[src/rtl/rtf65002_ibuf.sv]
// Instruction prefetch byte queue: fetches aligned words over a Wishbone-style port and presents 8 bytes at PC.
// Optional RTF65002_IBUF_PERF_EN adds starve_cnt_o (cycles decode wanted bytes while the queue was not ready).
module rtf65002_ibuf #(
  parameter int unsigned DEPTH      = 16,
  parameter int unsigned MAXLEN     = 7,
  parameter logic [31:0] RESET_ADDR = 32'hFFFFFFF0
) (
  input  logic        clk_i,
  input  logic        rst_ni,
  output logic        cyc_o,
  output logic        stb_o,
  output logic [31:0] adr_o,
  input  logic [31:0] dat_i,
  input  logic        ack_i,
  input  logic        flush_i,
  input  logic [31:0] flush_pc_i,
  input  logic        consume_i,
  input  logic [3:0]  cnt_i,
  output logic        rdy_o,
  output logic [31:0] pc_o,
  output logic [63:0] ibytes_o,
  output logic [4:0]  level_o
`ifdef RTF65002_IBUF_PERF_EN
  ,
  output logic [31:0] starve_cnt_o
`endif
);

  localparam int unsigned AW = $clog2(DEPTH);
  localparam int unsigned LW = AW + 1;

  typedef enum logic [1:0] {IDLE, FETCH, DRAIN} state_e;

  state_e          state_q, state_d;
  logic [LW-1:0]   level_q, level_d;
  logic [AW-1:0]   head_q, head_d;
  logic [AW-1:0]   tail_q, tail_d;
  logic [31:0]     pc_q, pc_d;
  logic [31:0]     fadr_q, fadr_d;
  logic [31:0]     adr_q, adr_d;
  logic [1:0]      skip_q, skip_d;
  logic            rdy_q, rdy_d;
  logic [7:0]      mem_q [DEPTH];

  logic            take;
  logic            accept;
  logic [2:0]      nbytes;
  logic [31:0]     dat_sh;

  always_comb begin
    take    = (state_q == FETCH) && ack_i && !flush_i;
    accept  = consume_i && rdy_q && (32'(cnt_i) <= MAXLEN);
    nbytes  = 3'd4 - {1'b0, skip_q};
    dat_sh  = dat_i >> {skip_q, 3'b000};

    level_d = level_q;
    head_d  = head_q;
    tail_d  = tail_q;
    pc_d    = pc_q;
    fadr_d  = fadr_q;
    skip_d  = skip_q;

    if (flush_i) begin
      level_d = '0;
      head_d  = tail_q;
      pc_d    = flush_pc_i;
      fadr_d  = {flush_pc_i[31:2], 2'b00};
      skip_d  = flush_pc_i[1:0];
    end else begin
      if (take) begin
        tail_d = tail_q + AW'(nbytes);
        fadr_d = fadr_q + 32'd4;
        skip_d = '0;
      end
      if (accept) begin
        head_d = head_q + AW'(cnt_i);
        pc_d   = pc_q + 32'(cnt_i);
      end
      level_d = level_q + (take ? LW'(nbytes) : '0) - (accept ? LW'(cnt_i) : '0);
    end
    rdy_d = (32'(level_d) >= MAXLEN);

    state_d = state_q;
    case (state_q)
      IDLE:  if (!flush_i && (DEPTH - 32'(level_q)) >= 32'd4) state_d = FETCH;
      FETCH: begin
        if (flush_i)    state_d = ack_i ? IDLE : DRAIN;
        else if (ack_i) state_d = ((DEPTH - 32'(level_d)) >= 32'd4) ? FETCH : IDLE;
      end
      DRAIN: if (ack_i) state_d = IDLE;
      default: state_d = IDLE;
    endcase

    // The bus address is frozen while a cycle is outstanding (including a drain);
    // otherwise it tracks the fetch pointer so a new cycle starts at the right word.
    adr_d = ((state_q != IDLE) && !ack_i) ? adr_q : fadr_d;
  end

  always_ff @(posedge clk_i or negedge rst_ni) begin
    if (!rst_ni) begin
      state_q <= IDLE;
      level_q <= '0;
      head_q  <= '0;
      tail_q  <= '0;
      pc_q    <= RESET_ADDR;
      fadr_q  <= {RESET_ADDR[31:2], 2'b00};
      adr_q   <= {RESET_ADDR[31:2], 2'b00};
      skip_q  <= RESET_ADDR[1:0];
      rdy_q   <= 1'b0;
    end else begin
      state_q <= state_d;
      level_q <= level_d;
      head_q  <= head_d;
      tail_q  <= tail_d;
      pc_q    <= pc_d;
      fadr_q  <= fadr_d;
      adr_q   <= adr_d;
      skip_q  <= skip_d;
      rdy_q   <= rdy_d;
    end
  end

  always_ff @(posedge clk_i) begin
    if (take) begin
      for (int unsigned i = 0; i < 4; i++) begin
        if (i < 32'(nbytes)) mem_q[tail_q + AW'(i)] <= dat_sh[8*i +: 8];
      end
    end
  end

  always_comb begin
    ibytes_o = '0;
    for (int unsigned i = 0; i < 8; i++) begin
      ibytes_o[8*i +: 8] = mem_q[head_q + AW'(i)];
    end
  end

  assign cyc_o   = (state_q != IDLE);
  assign stb_o   = cyc_o;
  assign adr_o   = adr_q;
  assign pc_o    = pc_q;
  assign rdy_o   = rdy_q;
  assign level_o = 5'(level_q);

`ifdef RTF65002_IBUF_PERF_EN
  logic [31:0] starve_q;

  always_ff @(posedge clk_i or negedge rst_ni) begin
    if (!rst_ni) begin
      starve_q <= '0;
    end else if (consume_i && !rdy_q && (starve_q != '1)) begin
      starve_q <= starve_q + 32'd1;
    end
  end

  assign starve_cnt_o = starve_q;
`endif

endmodule

[config.mk]
export PLATFORM = asap7
export DESIGN_NAME = rtf65002_ibuf
export DESIGN_NICKNAME = d
export VERILOG_FILES = /design/src/rtl/rtf65002_ibuf.sv
export SDC_FILE = /design/constraint.sdc
export NUM_CORES = 1
export LEC_CHECK = 0
export BUFFER_PORTS_ARGS = -buffer_cell BUFx2_ASAP7_75t_R
export CORE_MARGIN = 1.5
export CORE_UTILIZATION = 30
export CORNER = TC
export CTS_CLUSTER_DIAMETER = 5
export DETAILED_ROUTE_END_ITERATION = 16
export GPL_TIMING_DRIVEN = 0
export PLACE_DENSITY = 0.58
export SLEW_MARGIN = 10
export SYNTH_ARGS = -nofsm -noshare
export SYNTH_HDL_FRONTEND = slang
export SYNTH_SLANG_ARGS = --single-unit
[constraint.sdc]
# times in ps, capacitances in fF
create_clock -name clk_i -period 590 [get_ports clk_i]
set_input_delay 88.5 -clock clk_i [delete_from_list [all_inputs] [get_ports clk_i]]
set_output_delay 88.5 -clock clk_i [all_outputs]
set_load 2 [all_outputs]
==> metrics.md, run 1 <==
| Metric | Value |
|---|---|
| Clock transition time at the flip-flop clock pins of the worst setup and hold paths | 11 ps |
| Largest cells by area after synthesis | DFFASRHQNx1_ASAP7_75t_R (13%), DFFHQNx1_ASAP7_75t_R (11%), OA211x2_ASAP7_75t_R (11%) |
| Slack of the worst reg-to-reg path | 17 ps |
| Average cell area after synthesis | 0.118 sq um |
| Area growth syn-to-layout | 14.3% |
| Post-synth ARST share | 0.471 |
| Critical Path Start Type | register |
| Maximum number of pins on one net before global-route repair | 42 |
| Register share of total power | 0.178 |
| Clock sink count | 242 |
| Internal cell power | 2.87 mW |
| Start of the worst register-to-register path | skip_q[0] |
| Final nets | 3,291 |
| Pwr/cell area | 13,200 mW/mm^2 |
| Synth warnings | 1 |
| Max Freq | 1720 MHz |
| Relative slew margins | 0.599 |
| Starting DRT DRC Count | approximately 1,200 |
| Result of the run | complete, no violations |
| Via count of the first global-routing pass | 26,000 |
| Antenna-violating nets left | 0 |
| CTS root buf | BUFx8_ASAP7_75t_R |
| Starting density of the core | 0.302 |
| Routed length on M4 | about 1800 um |
| Cts bufs inserted | 39 |
| Total power of the final layout | 5.04 mW |
| Data required time at the worst endpoint | 501 ps |
| Gate power share | 0.662 |
| R2R cell count | 15 |
| Clock latency of the later-clocked register in the worst-skew pair | just under 100 ps |
| Endpoint of the lowest-slack register-to-register path | state_q[0] |
| Skew final | about 12 ps |
| Highest routing layer actually used | M7 |
| Final WL | 12,800 um |
| Instance count of the mapped netlist | 2,842 |
| Floorplan row count | 123 |
| Routed WL per cell | 3.60 um |
| Switch share | 0.431 |
| Final max-slew violation count | 0 |
| Router iterations before antenna repair | 6 |
| Antenna cells | 0 |
| Critical Path Sink Type | output pin |
| DRC violation count after routing | 0 |
| Portion of synthesized cell area occupied by the leading cell type | 0.129 |
| Total length of routed M3 wires | 5770 um |
| Type of the worst setup path | reg -> out |
| Final global-route overflow total | 0 |
| Hold buffer count at CTS | 0 |
| Worst Max-Slew Pin Slew | around 130 ps |
| Number of vias in the routed layout | between 30,000 and 40,000 |
| Register bit total from synthesis | 242 |
| Total net switching power | approximately 2.2 mW |
| Count of boundary I/O pins | between 200 and 250 |
| Maximum number of buffers from clock root to sink | 3 |
| Final number of hold-violating endpoints | 0 |
| Most common flop cell mapped by yosys | DFFHQNx1_ASAP7_75t_R |
| Detailed placer's ending HPWL | 10,600 um |
| Fraction of power consumed by the clock network | 0.160 |
| DIE AREA | 0.00132 sq mm |
| Die span in y | 36.4 um |
| DIE WIDTH | 36.4 um |
| Largest area contributor in the synthesized netlist | DFFASRHQNx1_ASAP7_75t_R |
| Total of buffers placed on input and output ports | 204 |
| Largest driver fanout on the critical path | 10 |
| Standard cell core area | 0.00111 sq mm |
| Last weighted congestion value of the routability-driven placer | 0.662 |
| Max IR drop VDD | 3.67 mV |
| Share of layout cells above drive strength 1 | 0.417 |
| Routed M2 length | roughly 4700 um |
| Mapped cell area | between 300 and 400 sq um |
| TritonCTS clock tree | built |
| Static power due to leakage | approximately 300 nW |
| Max-cap check violation count | 0 |
| Total GRT Usage | 0.111 |
| Sequential share of the synthesized area | 0.241 |
| Util after Layout | 0.345 |
| Worst EP arrival | slightly below 500 ps |
| Global-route wire length before repair | 17,700 um |
| RSZ-0062 raised after global routing | no |
| Final critical-path share of the clock period | 0.985 |
| Shortest period the worst path allows | 581 ps |
| Setup violations, final | 0 |
| Min-Delay Path Class | in -> async |
| H-Tree Level Count | 2 |
| Avg Vias per Cell | 8.95 |
| Number of unique standard cell types used by synthesis | 43 |
-- stage by stage --
stage	hold WS, ps	worst slack, ps	instances	TNS (ps)	area [sq um]
final	11.7	9.01	3547	0	382
after global routing	6.88	0.773	3547	0	382
after CTS	6.83	0.917	3548	0	382
after detailed placement	52.8	-95.5	3469	-239	364
after global placement	52.5	-91.0	3467	-218	363
after floorplan	50.8	2.55	2955	0	339
-- layout by cell type, fill, tap and decap left out, drive strengths merged --
master     instances
CKINVDC            4
DFFHQN           128
OAI21             42
FA                10
DFFASRHQN        114
AO31               6
INV              255
XNOR2             56
AO32             174
AND3              30
AND2             168
AO211              9
OA211            316
OA22               2
AO22              17
AOI22             27
NOR2              26
BUF              546
TIEHI            114
OR2               67
AND4              16
MAJ                2
AO221             73
AO21             345
XOR2              10
OR5               22
OA21             132
OR4               23
NAND2            219
AND5               6
AOI221             1
NOR3               2
OR3               76
NAND3              1
AOI21            200
-- worst max-delay path by stage --
stage,end,slack [ps],startpoint
floorplan,state_q[0],3,flush_i
global placement,state_q[0],-91,flush_i
detailed placement,state_q[0],-95,flush_i
CTS,state_q[0],0.9,skip_q[0]
global route,ibytes_o[30],0.8,head_q[1]
finish,ibytes_o[62],9,head_q[2]
-- cell type report --
| cell class | instances | area (sq um) |
|---|---|---|
| plain buffers | 282 | 21.1 |
| tie cells | 114 | 4.99 |
| repair buffers | 214 | 16.6 |
| well taps | 308 | 8.98 |
| fillers | 5484 | 726 |
| inverters | 237 | 10.4 |
| multi-input cells | 2078 | 222 |
| flip-flops and latches | 242 | 80.5 |
| clock buffers | 50 | 14.1 |
| clock inverters | 22 | 3.15 |
-- cells in the mapped netlist (14+ instances only) --
cell	instances
DFFASRHQNx1_ASAP7_75t_R	114
INVx1_ASAP7_75t_R	237
AOI21x1_ASAP7_75t_R	200
XNOR2x2_ASAP7_75t_R	55
AO21x1_ASAP7_75t_R	345
BUFx2_ASAP7_75t_R	270
OR2x2_ASAP7_75t_R	66
OA21x2_ASAP7_75t_R	132
AO221x1_ASAP7_75t_R	73
DFFHQNx1_ASAP7_75t_R	128
AND4x1_ASAP7_75t_R	14
OR5x1_ASAP7_75t_R	22
OAI21x1_ASAP7_75t_R	42
AO22x1_ASAP7_75t_R	17
OA211x2_ASAP7_75t_R	316
AO32x1_ASAP7_75t_R	174
NOR2x1_ASAP7_75t_R	26
OR3x1_ASAP7_75t_R	76
AND2x2_ASAP7_75t_R	167
NAND2x1_ASAP7_75t_R	219
AOI22x1_ASAP7_75t_R	27
AND3x1_ASAP7_75t_R	20
OR4x1_ASAP7_75t_R	23
-- power groups by stage --
stage	sequential [mW]	clock, mW	combinational, mW
CTS	0.896	0.811	3.30
finish	0.900	0.807	3.34
detailed placement	0.908	0	3.29
floorplan	0.864	0	2.56
global placement	0.908	0	3.28
global route	0.908	0.831	3.45
-- state kept, by name, summed over array words and instances (netlist names) --
name,count
rdy_o,1
level_o,5
fadr_q,32
mem_q,128
tail_q,4
pc_o,32
skip_q,2
state_q,2
adr_o,32
head_q,4
-- what timing repair did --
item                       4_1_cts  5_1_grt
gates resized for setup          3       10
setup endpoints to repair       55       37
setup buffers                    7        1
pin swaps                        3        3
-- critical path: stages, from the launching register on --
cell,delay (ps)
DFFASRHQNx1_ASAP7_75t_R,75
BUFx2_ASAP7_75t_R,44
BUFx2_ASAP7_75t_R,44
INVx1_ASAP7_75t_R,53
XNOR2x2_ASAP7_75t_R,56
BUFx2_ASAP7_75t_R,34
OA211x2_ASAP7_75t_R,35
AO21x1_ASAP7_75t_R,24
BUFx2_ASAP7_75t_R,22
-- per-layer routing --
layer | vias to the layer above | GRT usage
M5 | 8 | 0.0274
M3 | 3060 | 0.211
M1 | 11100 | -
M2 | 17200 | 0.265
M7 | - | 0.00185
M4 | 378 | 0.0368
M6 | 6 | 0.000325
-- cells by family after synthesis --
kind of cell               Yosys count  synth area share
adders and majority gates           12           0.00689
and+or+nand+nor                    656             0.178
xor gates and xnor gates            66            0.0317
other                                1          0.000131
DFF                                242             0.241
buffers and inverters              521            0.0941
AOI/OAI and AO/OA                 1344             0.448
Power figures use the tool's default switching activity.
==> inputs of run 2 (changes only) <==
--- a/config.mk
+++ b/config.mk
@@ -5,14 +5,14 @@
 export SDC_FILE = /design/constraint.sdc
 export NUM_CORES = 1
 export LEC_CHECK = 0
-export BUFFER_PORTS_ARGS = -buffer_cell BUFx2_ASAP7_75t_R
 export CORE_MARGIN = 1.5
 export CORE_UTILIZATION = 30
 export CORNER = TC
 export CTS_CLUSTER_DIAMETER = 5
 export DETAILED_ROUTE_END_ITERATION = 16
+export DONT_BUFFER_PORTS = 1
 export GPL_TIMING_DRIVEN = 0
-export PLACE_DENSITY = 0.58
+export PLACE_DENSITY = 0.55
 export SLEW_MARGIN = 10
 export SYNTH_ARGS = -nofsm -noshare
 export SYNTH_HDL_FRONTEND = slang
==> constraint.sdc (replaced) <==
# times in ps, capacitances in fF
create_clock -name clk_i -period 690 [get_ports clk_i]
set_input_delay 103.5 -clock clk_i [delete_from_list [all_inputs] [get_ports clk_i]]
set_output_delay 103.5 -clock clk_i [all_outputs]
set_load 2 [all_outputs]
==> run 2 against run 1 <==
  * Cell area is 4.1% lower
  * Worst setup slack improved by 26 ps
  * Clock skew grew 0.78 ps
  * Die area unchanged
  * Total power decreased by 18%
  * Clock power shrank 14%
  * Non-clock buffer count down 211
  * Largest power group unchanged
  * Sequential cell count is the same
  * Largest cell class unchanged
  * Cell count fell by 6.0%
  * Critical path depth grew 6
  * Highest routed layer unchanged
==> metrics.md, run 2 (same netlist as run 1, synthesis figures left out) <==
| Metric | Value |
|---|---|
| Final nets | 3,079 (-6.4%) |
| Fraction of M4 tracks used by global routing | 0.0477 (+0.0109) |
| GR Layer Usage M3 | 0.212 (+0.000868) |
| Area growth syn-to-layout | 9.66% |
| Data required time at the worst endpoint | 786 ps (+285 ps) |
| Largest driver fanout on the critical path | 10 (unchanged) |
| Last weighted congestion value of the routability-driven placer | 0.677 (+2.2%) |
| Die span in y | 36.4 um (unchanged) |
| Most used cell along the critical path | FAx1_ASAP7_75t_R |
| Total power of the final layout | 4.13 mW (-18%) |
| Total of buffers placed on input and output ports | 0 (-100%) |
| Max Freq | between 1500 and 2000 MHz |
| H-Tree Level Count | 2 (unchanged) |
| RSZ-0062 raised after global routing | no |
| Standard cell core area | 0.00111 sq mm (unchanged) |
| CTS root buf | BUFx8_ASAP7_75t_R |
| Register name with the most flops | mem_q |
| Most Crowded Layer GR | M2 |
| Final max-slew violation count | 0 (unchanged) |
| Floorplan row count | 123 (unchanged) |
| Fillcell total | 5,449 (-0.64%) |
| Setup TNS Final | 0 ps (unchanged) |
| Number of vias in the routed layout | 31,200 (-1.8%) |
| Maximum number of buffers from clock root to sink | 3 (unchanged) |
| Commonest non-fill, non-tap cells in the layout | AO21x1_ASAP7_75t_R (345), OA211x2_ASAP7_75t_R (316), BUFx2_ASAP7_75t_R (271), INVx1_ASAP7_75t_R (236), NAND2x1_ASAP7_75t_R (219) |
| Critical Path Sink Type | register |
| Count of boundary I/O pins | 209 (unchanged) |
| Max-cap check violation count | 0 (unchanged) |
| Result of the run | complete, no violations |
| Type of the worst setup path | reg -> reg |
| Peak per-stage delay on the critical path | 83 ps (+8 ps) |
| Min-Delay Path Class | in -> reg |
| Final number of hold-violating endpoints | 0 (unchanged) |
| Starting DRT DRC Count | 1,229 (+5.9%) |
| Starting density of the core | 0.302 (unchanged) |
| Clock sink count | 242 (unchanged) |
| Antenna cells | 0 (unchanged) |
| Clock latency of the later-clocked register in the worst-skew pair | 101 ps (+4 ps) |
| Maximum number of pins on one net before global-route repair | 115 (+170%) |
| Share of layout cells above drive strength 1 | 0.376 (-0.0416) |
| Max FFs per register | 128 (unchanged) |
| Shortest period the worst path allows | between 600 and 700 ps |
| Relative slew margins | 0.284 (-0.315) |
| Max IR drop VDD | 2.62 mV (-29%) |
| TritonCTS clock tree | built |
| Pwr/cell area | 11,300 mW/mm^2 (-15%) |
| Detailed placer's ending HPWL | 10,700 um (+1.2%) |
| Final WL | 13,100 um (+2.4%) |
| Via count of the first global-routing pass | 25,100 (-3.5%) |
| Post-CTS Setup Repair Bufs | 0 (-7) |
| Worst EP arrival | 751 ps (+258 ps) |
| Routed WL per cell | 3.92 um (+9.0%) |
| Setup violations, final | 0 (unchanged) |
| Most common cell after layout, fill and taps aside | AO21x1_ASAP7_75t_R |
| Critical Path Start Type | register |
| Final global-route overflow total | 0 (unchanged) |
| Antenna-violating nets left | 0 (unchanged) |
| DRC violation count after routing | 0 (unchanged) |
| Worst-path cell chain | INVx2, AND4x1, BUFx3, BUFx2, NAND2x1, FAx1, INVx1, FAx1, FAx1, XNOR2x2, XNOR2x2, NOR2x1, OR5x1, AO31x2 |
| Skew final | 12.5 ps (+0.777 ps) |
| Cell with the largest stage delay on the worst path | DFFASRHQNx1_ASAP7_75t_R |
| Total GRT Usage | 0.113 (+0.00207) |
| DIE AREA | 0.00132 sq mm (unchanged) |
| Cts bufs inserted | 38 (-2.6%) |
| Router iterations before antenna repair | 6 (unchanged) |
| Worst Max-Slew Pin Slew | 229 ps (+101 ps) |
| Static power due to leakage | 278 nW (-5.8%) |
| Global-route M2 utilization | 0.267 (+0.00179) |
| DIE WIDTH | 36.4 um (unchanged) |
| Clock transition time at the flip-flop clock pins of the worst setup and hold paths | 11 ps (about the same) |
| Final critical-path share of the clock period | 0.949 |
| Global-route wire length before repair | 17,800 um (+0.88%) |
| Avg Vias per Cell | 9.35 (+4.5%) |
-- run 2: path summary, 6_finish.rpt --
check                               start          to  slack [ps]  depth (start not counted)
max                            state_q[0]  state_q[0]          35                         14
max reg2reg                    state_q[0]  state_q[0]          35                         14
min reg2reg                     fadr_q[1]   fadr_q[1]          53                          1
max in group asynchronous          rst_ni    pc_o[17]         537                          1
min                        flush_pc_i[29]    pc_o[29]          10                          1
min in group asynchronous          rst_ni    adr_o[2]          45                          1
-- run 2: final cells by class --
cell class	count	area, sq um	area share
tie cells	114	4.99	0.0136
repair buffers	1	0.175	0.000477
clock buffers	48	13.5	0.0369
clock inverters	21	4.65	0.0127
flip-flops and latches	242	80.5	0.220
inverters	237	10.4	0.0283
plain buffers	284	21.1	0.0576
multi-input cells	2078	222	0.606
well taps	308	8.98	0.0245
-- run 2: per-stage QoR --
stage	std cells	hold slack [ps]	setup WS (ps)	cell area (sq um)	utilization
after floorplan	2955	50.8	82.1	339	-
after global placement	3263	52.8	10.5	348	0.314
after detailed placement	3263	52.9	5.71	348	0.314
after CTS	3333	3.21	23.4	367	0.331
after global routing	3333	2.36	9.89	367	0.331
final	3333	9.54	35.5	367	0.331
-- run 2: metal layers --
layer  vias to the layer above  wire length (um)
M1                       10700                 -
M2                       17400              4790
M3                        2781              5830
M4                         317              1950
M5                           7               495
M6                           3                 6
M7                           -                 5
-- run 2: power breakdown --
part,internal [mW],switching [mW]
Clock,0.440,0.256
Combinational,1.21,1.45
Sequential,0.634,0.138
Total,2.29,1.84
-- run 2: what timing repair did --
item | 4_1_cts | 5_1_grt
endpoints found under the hold margin | 114 | 0
hold buffers | 1 | 0
endpoints found under the setup margin | 0 | 1
-- run 2: worst max-delay path: cells and delay by family (launching register included) --
| family | cells | cell delay (ps) |
|---|---|---|
| flip-flops | 1 | 83 |
| XOR/XNOR | 2 | 76 |
| AND/OR/NAND/NOR | 4 | 150 |
| buffers and inverters | 4 | 141 |
| AO/OA/AOI/OAI | 1 | 23 |
| adder cells (fa/ha/maj) | 3 | 171 |
==> inputs of run 3 (changes only) <==
--- a/config.mk
+++ b/config.mk
@@ -5,6 +5,7 @@
 export SDC_FILE = /design/constraint.sdc
 export NUM_CORES = 1
 export LEC_CHECK = 0
+export ABC_AREA = 1
 export CORE_MARGIN = 1.5
 export CORE_UTILIZATION = 30
 export CORNER = TC
==> run 3 against run 2 <==
  * Non-clock buffer count down 93
  * Worst setup slack worse by 1.6 ps
  * Synthesized cell count up 9.0%
  * Die area up 1.8%
  * Maximum frequency down 0.25%
  * Sequential cell count unchanged
  * Hold slack better by 3.6 ps
==> metrics.md, run 3 <==
| Metric | Value |
|---|---|
| Post-Place Setup Slack | 38.3 ps (+32.6 ps) |
| Final number of hold-violating endpoints | 0 (unchanged) |
| Number of unique standard cell types used by synthesis | 46 (+7.0%) |
| Synth warnings | 1 (unchanged) |
| Maximum number of pins on one net before global-route repair | 70 (-39%) |
| Start of the worst register-to-register path | state_q[1] |
| Launching element of the worst setup path | state_q[1] |
| Mapped cell area | 341 sq um (+2.0%) |
| Largest area contributor in the synthesized netlist | AO21x1_ASAP7_75t_R |
| Count of boundary I/O pins | 209 (unchanged) |
| Type of the worst setup path | reg -> reg |
| Max-cap check violation count | 0 (unchanged) |
| Most used cell along the critical path | FAx1_ASAP7_75t_R |
| Hold depth | 2 (+1) |
| TritonCTS clock tree | built |
| DIE AREA | 0.00135 sq mm (+1.8%) |
| Routed WL per cell | 3.45 um (-12%) |
| Final worst-path setup slack | 33.9 ps (-1.64 ps) |
| Gate family responsible for the most delay along the worst path | adder cells |
| H-Tree Level Count | 2 (unchanged) |
| Min-Delay Path Class | in -> reg |
| Antenna-violating nets left | 0 (unchanged) |
| DRC violation count after routing | 0 (unchanged) |
| Setup TNS Final | 0 ps (unchanged) |
| Total power of the final layout | 4.41 mW (+6.8%) |
| Register bit total from synthesis | 242 (unchanged) |
| Result of the run | complete, no violations |
| Final nets | 3,335 (+8.3%) |
| Worst-path cell chain | INVx3, NOR2x2, NAND2x2, NOR2x2, BUFx4f, BUFx6f, BUFx4f, NAND2x1, FAx1, INVx1, FAx1, FAx1, AND2x2, AND2x2, AOI21x1, NAND2x1, AOI21x1 |
| Top cell types by occurrence after synthesis | AO21x1_ASAP7_75t_R (647), NOR2x1_ASAP7_75t_R (422), INVx1_ASAP7_75t_R (348) |
| Sequential share of the synthesized area | 0.236 (-0.00464) |
| Share of layout cells above drive strength 1 | 0.266 (-0.110) |
| Floorplan row count | 124 (+0.81%) |
| Maximum number of buffers from clock root to sink | 3 (unchanged) |
| Skew final | 11.9 ps (-0.601 ps) |
| Static power due to leakage | 308 nW (+11%) |
| Most common cell after layout, fill and taps aside | AO21x1_ASAP7_75t_R |
| Slack of the worst reg-to-reg path | 34 ps (-2 ps) |
| Clock transition time at the flip-flop clock pins of the worst setup and hold paths | 13 ps (+2 ps) |
| Detailed placer's ending HPWL | 10,000 um (-6.7%) |
| Cts bufs inserted | 37 (-2.6%) |
| Buf+Inv Stages, Crit Path | 5 (+1) |
| Data required time at the worst endpoint | 766 ps (-20 ps) |
| Register name with the most flops | mem_q |
| Final critical-path share of the clock period | 0.951 (+0.00237) |
| Antenna cells | 0 (unchanged) |
| Router iterations before antenna repair | 4 (-2) |
| Last weighted congestion value of the routability-driven placer | 0.633 (-6.4%) |
| Post-CTS Setup Repair Bufs | 0 (unchanged) |
| Peak per-stage delay on the critical path | 113 ps (+31 ps) |
| Instance count of the mapped netlist | 3,098 (+9.0%) |
| Number of vias in the routed layout | 29,500 (-5.3%) |
| Critical Path Start Type | register |
| Shortest period the worst path allows | 656 ps (+1.64 ps) |
| CTS root buf | BUFx8_ASAP7_75t_R |
| Worst EP arrival | 732 ps (-18 ps) |
| Commonest non-fill, non-tap cells in the layout | AO21x1_ASAP7_75t_R (647), NOR2x1_ASAP7_75t_R (422), INVx1_ASAP7_75t_R (348), OA21x2_ASAP7_75t_R (346), NAND2x1_ASAP7_75t_R (207) |
| Pwr/cell area | 11,800 mW/mm^2 (+5.1%) |
| Clock latency of the later-clocked register in the worst-skew pair | 97 ps (-3 ps) |
| Portion of synthesized cell area occupied by the leading cell type | 0.166 (+0.0368) |
| Worst setup path endpoint | state_q[0] |
| Most common flop cell mapped by yosys | DFFHQNx1_ASAP7_75t_R |
| Area growth syn-to-layout | 9.31% |
| RSZ-0062 raised after global routing | no |
| Largest driver fanout on the critical path | 10 (unchanged) |
| Max Freq | 1520 MHz (-0.25%) |
| Largest cells by area after synthesis | AO21x1_ASAP7_75t_R (17%), DFFASRHQNx1_ASAP7_75t_R (13%), DFFHQNx1_ASAP7_75t_R (11%) |
| Starting density of the core | 0.302 (+0.000517) |
| Final max-slew violation count | 0 (unchanged) |
| Relative slew margins | 0.474 (+0.190) |
| R2R cell count | 17 (+3) |
| Max FFs per register | 128 (unchanged) |
| Cell with the largest stage delay on the worst path | FAx1_ASAP7_75t_R |
| Clock sink count | 242 (unchanged) |
| Hold buffer count at CTS | 2 (+1) |
| Worst Max-Slew Pin Slew | 168 ps (-60.7 ps) |
| Max IR drop VDD | 4.10 mV (+57%) |
| Final global-route overflow total | 0 (unchanged) |
| Critical Path Sink Type | register |
| Total GRT Usage | 0.105 (-0.00790) |
| Endpoint of the lowest-slack register-to-register path | state_q[0] |
| DIE WIDTH | 36.7 um (+0.90%) |
| Average cell area after synthesis | 0.110 sq um (-6.5%) |
| Starting DRT DRC Count | 604 (-51%) |
| Most common cell in the netlist | AO21x1_ASAP7_75t_R |
| Total of buffers placed on input and output ports | 0 (unchanged) |
| Global-route wire length before repair | 17,000 um (-4.8%) |
| Die span in y | 36.7 um (+0.90%) |
| Worst path depth | 17 (+3) |
| Standard cell core area | 0.00113 sq mm (+1.8%) |
| Setup violations, final | 0 (unchanged) |
| Final WL | 12,400 um (-5.4%) |
| Via count of the first global-routing pass | 24,300 (-3.4%) |
| Post-synth ARST share | 0.471 (unchanged) |
| Avg Vias per Cell | 8.22 (-12%) |
==> run 3: cell types whose count changed after synthesis, moves of 53 or more <==
cell | previous run | this run
AOI22x1_ASAP7_75t_R | 27 | 106
OA21x2_ASAP7_75t_R | 132 | 346
AOI21x1_ASAP7_75t_R | 200 | 63
AO21x1_ASAP7_75t_R | 345 | 647
NOR2x1_ASAP7_75t_R | 26 | 422
BUFx2_ASAP7_75t_R | 270 | 164
AO221x1_ASAP7_75t_R | 73 | 13
AND2x2_ASAP7_75t_R | 167 | 106
OAI21x1_ASAP7_75t_R | 42 | 97
OR2x2_ASAP7_75t_R | 66 | 3
INVx1_ASAP7_75t_R | 237 | 348
XNOR2x2_ASAP7_75t_R | 55 | 2
OA211x2_ASAP7_75t_R | 316 | 3
AO32x1_ASAP7_75t_R | 174 | 2
==> run 3: layout make-up <==
| cell class | instances | area [sq um] |
|---|---|---|
| Sequential cell | 242 | 80.5 |
| Timing Repair Buffer | 2 | 0.350 |
| Multi-Input combinational cell | 2279 | 228 |
| Tap cell | 311 | 9.07 |
| Tie cell | 114 | 4.99 |
| Inverter | 386 | 17.8 |
| Clock buffer | 43 | 12.0 |
| Fill cell | 5620 | 755 |
| Clock inverter | 24 | 5.37 |
| Buffer | 190 | 15.0 |
==> run 3: how the worst min path moves through the flow <==
stage	start	endpoint	slack, ps
floorplan	mem_q[8][0]	mem_q[8][0]	51
global placement	fadr_q[1]	fadr_q[1]	54
detailed placement	fadr_q[1]	fadr_q[1]	54
CTS	dat_i[29]	mem_q[13][5]	8
global route	dat_i[29]	mem_q[13][5]	6
finish	dat_i[29]	mem_q[13][5]	13
==> run 3: stage by stage <==
stage / hold slack, ps / cell area, sq um / std cells / utilization
floorplan: 51.2 / 346 / 3211 / -
finish: 13.2 / 373 / 3591 / 0.330
global placement: 53.6 / 355 / 3522 / 0.315
global route: 6.28 / 373 / 3591 / 0.330
CTS: 8.19 / 373 / 3591 / 0.330
detailed placement: 53.6 / 355 / 3522 / 0.315
==> run 3: where the power goes <==
group | switching, mW | leakage, nW | total (mW) | internal [mW]
clock | 0.261 | 23.3 | 0.657 | 0.396
sequential | 0.154 | 48.4 | 0.799 | 0.645
combinational | 1.75 | 236 | 2.96 | 1.21
==> run 3: logic make-up (layout without fill, tap and decap cells) <==
kind of cell               Yosys count  in the layout  synth area share
AOI/OAI and AO/OA                 1335           1335             0.402
and+or+nand+nor                    892            892             0.240
buffers and inverters              576            645            0.0961
DFF                                242            242             0.236
xor gates and xnor gates            42             42            0.0198
adders and majority gates           10             10           0.00599
other                                1            114          0.000128
==> run 3: per-layer routing <==
layer	up-vias	wire length [um]	GRT usage
M7	-	0	0
M6	0	10	0
M5	6	366	0.0198
M4	239	1510	0.0372
M3	2072	5850	0.209
M2	16600	4640	0.244
M1	10600	-	-
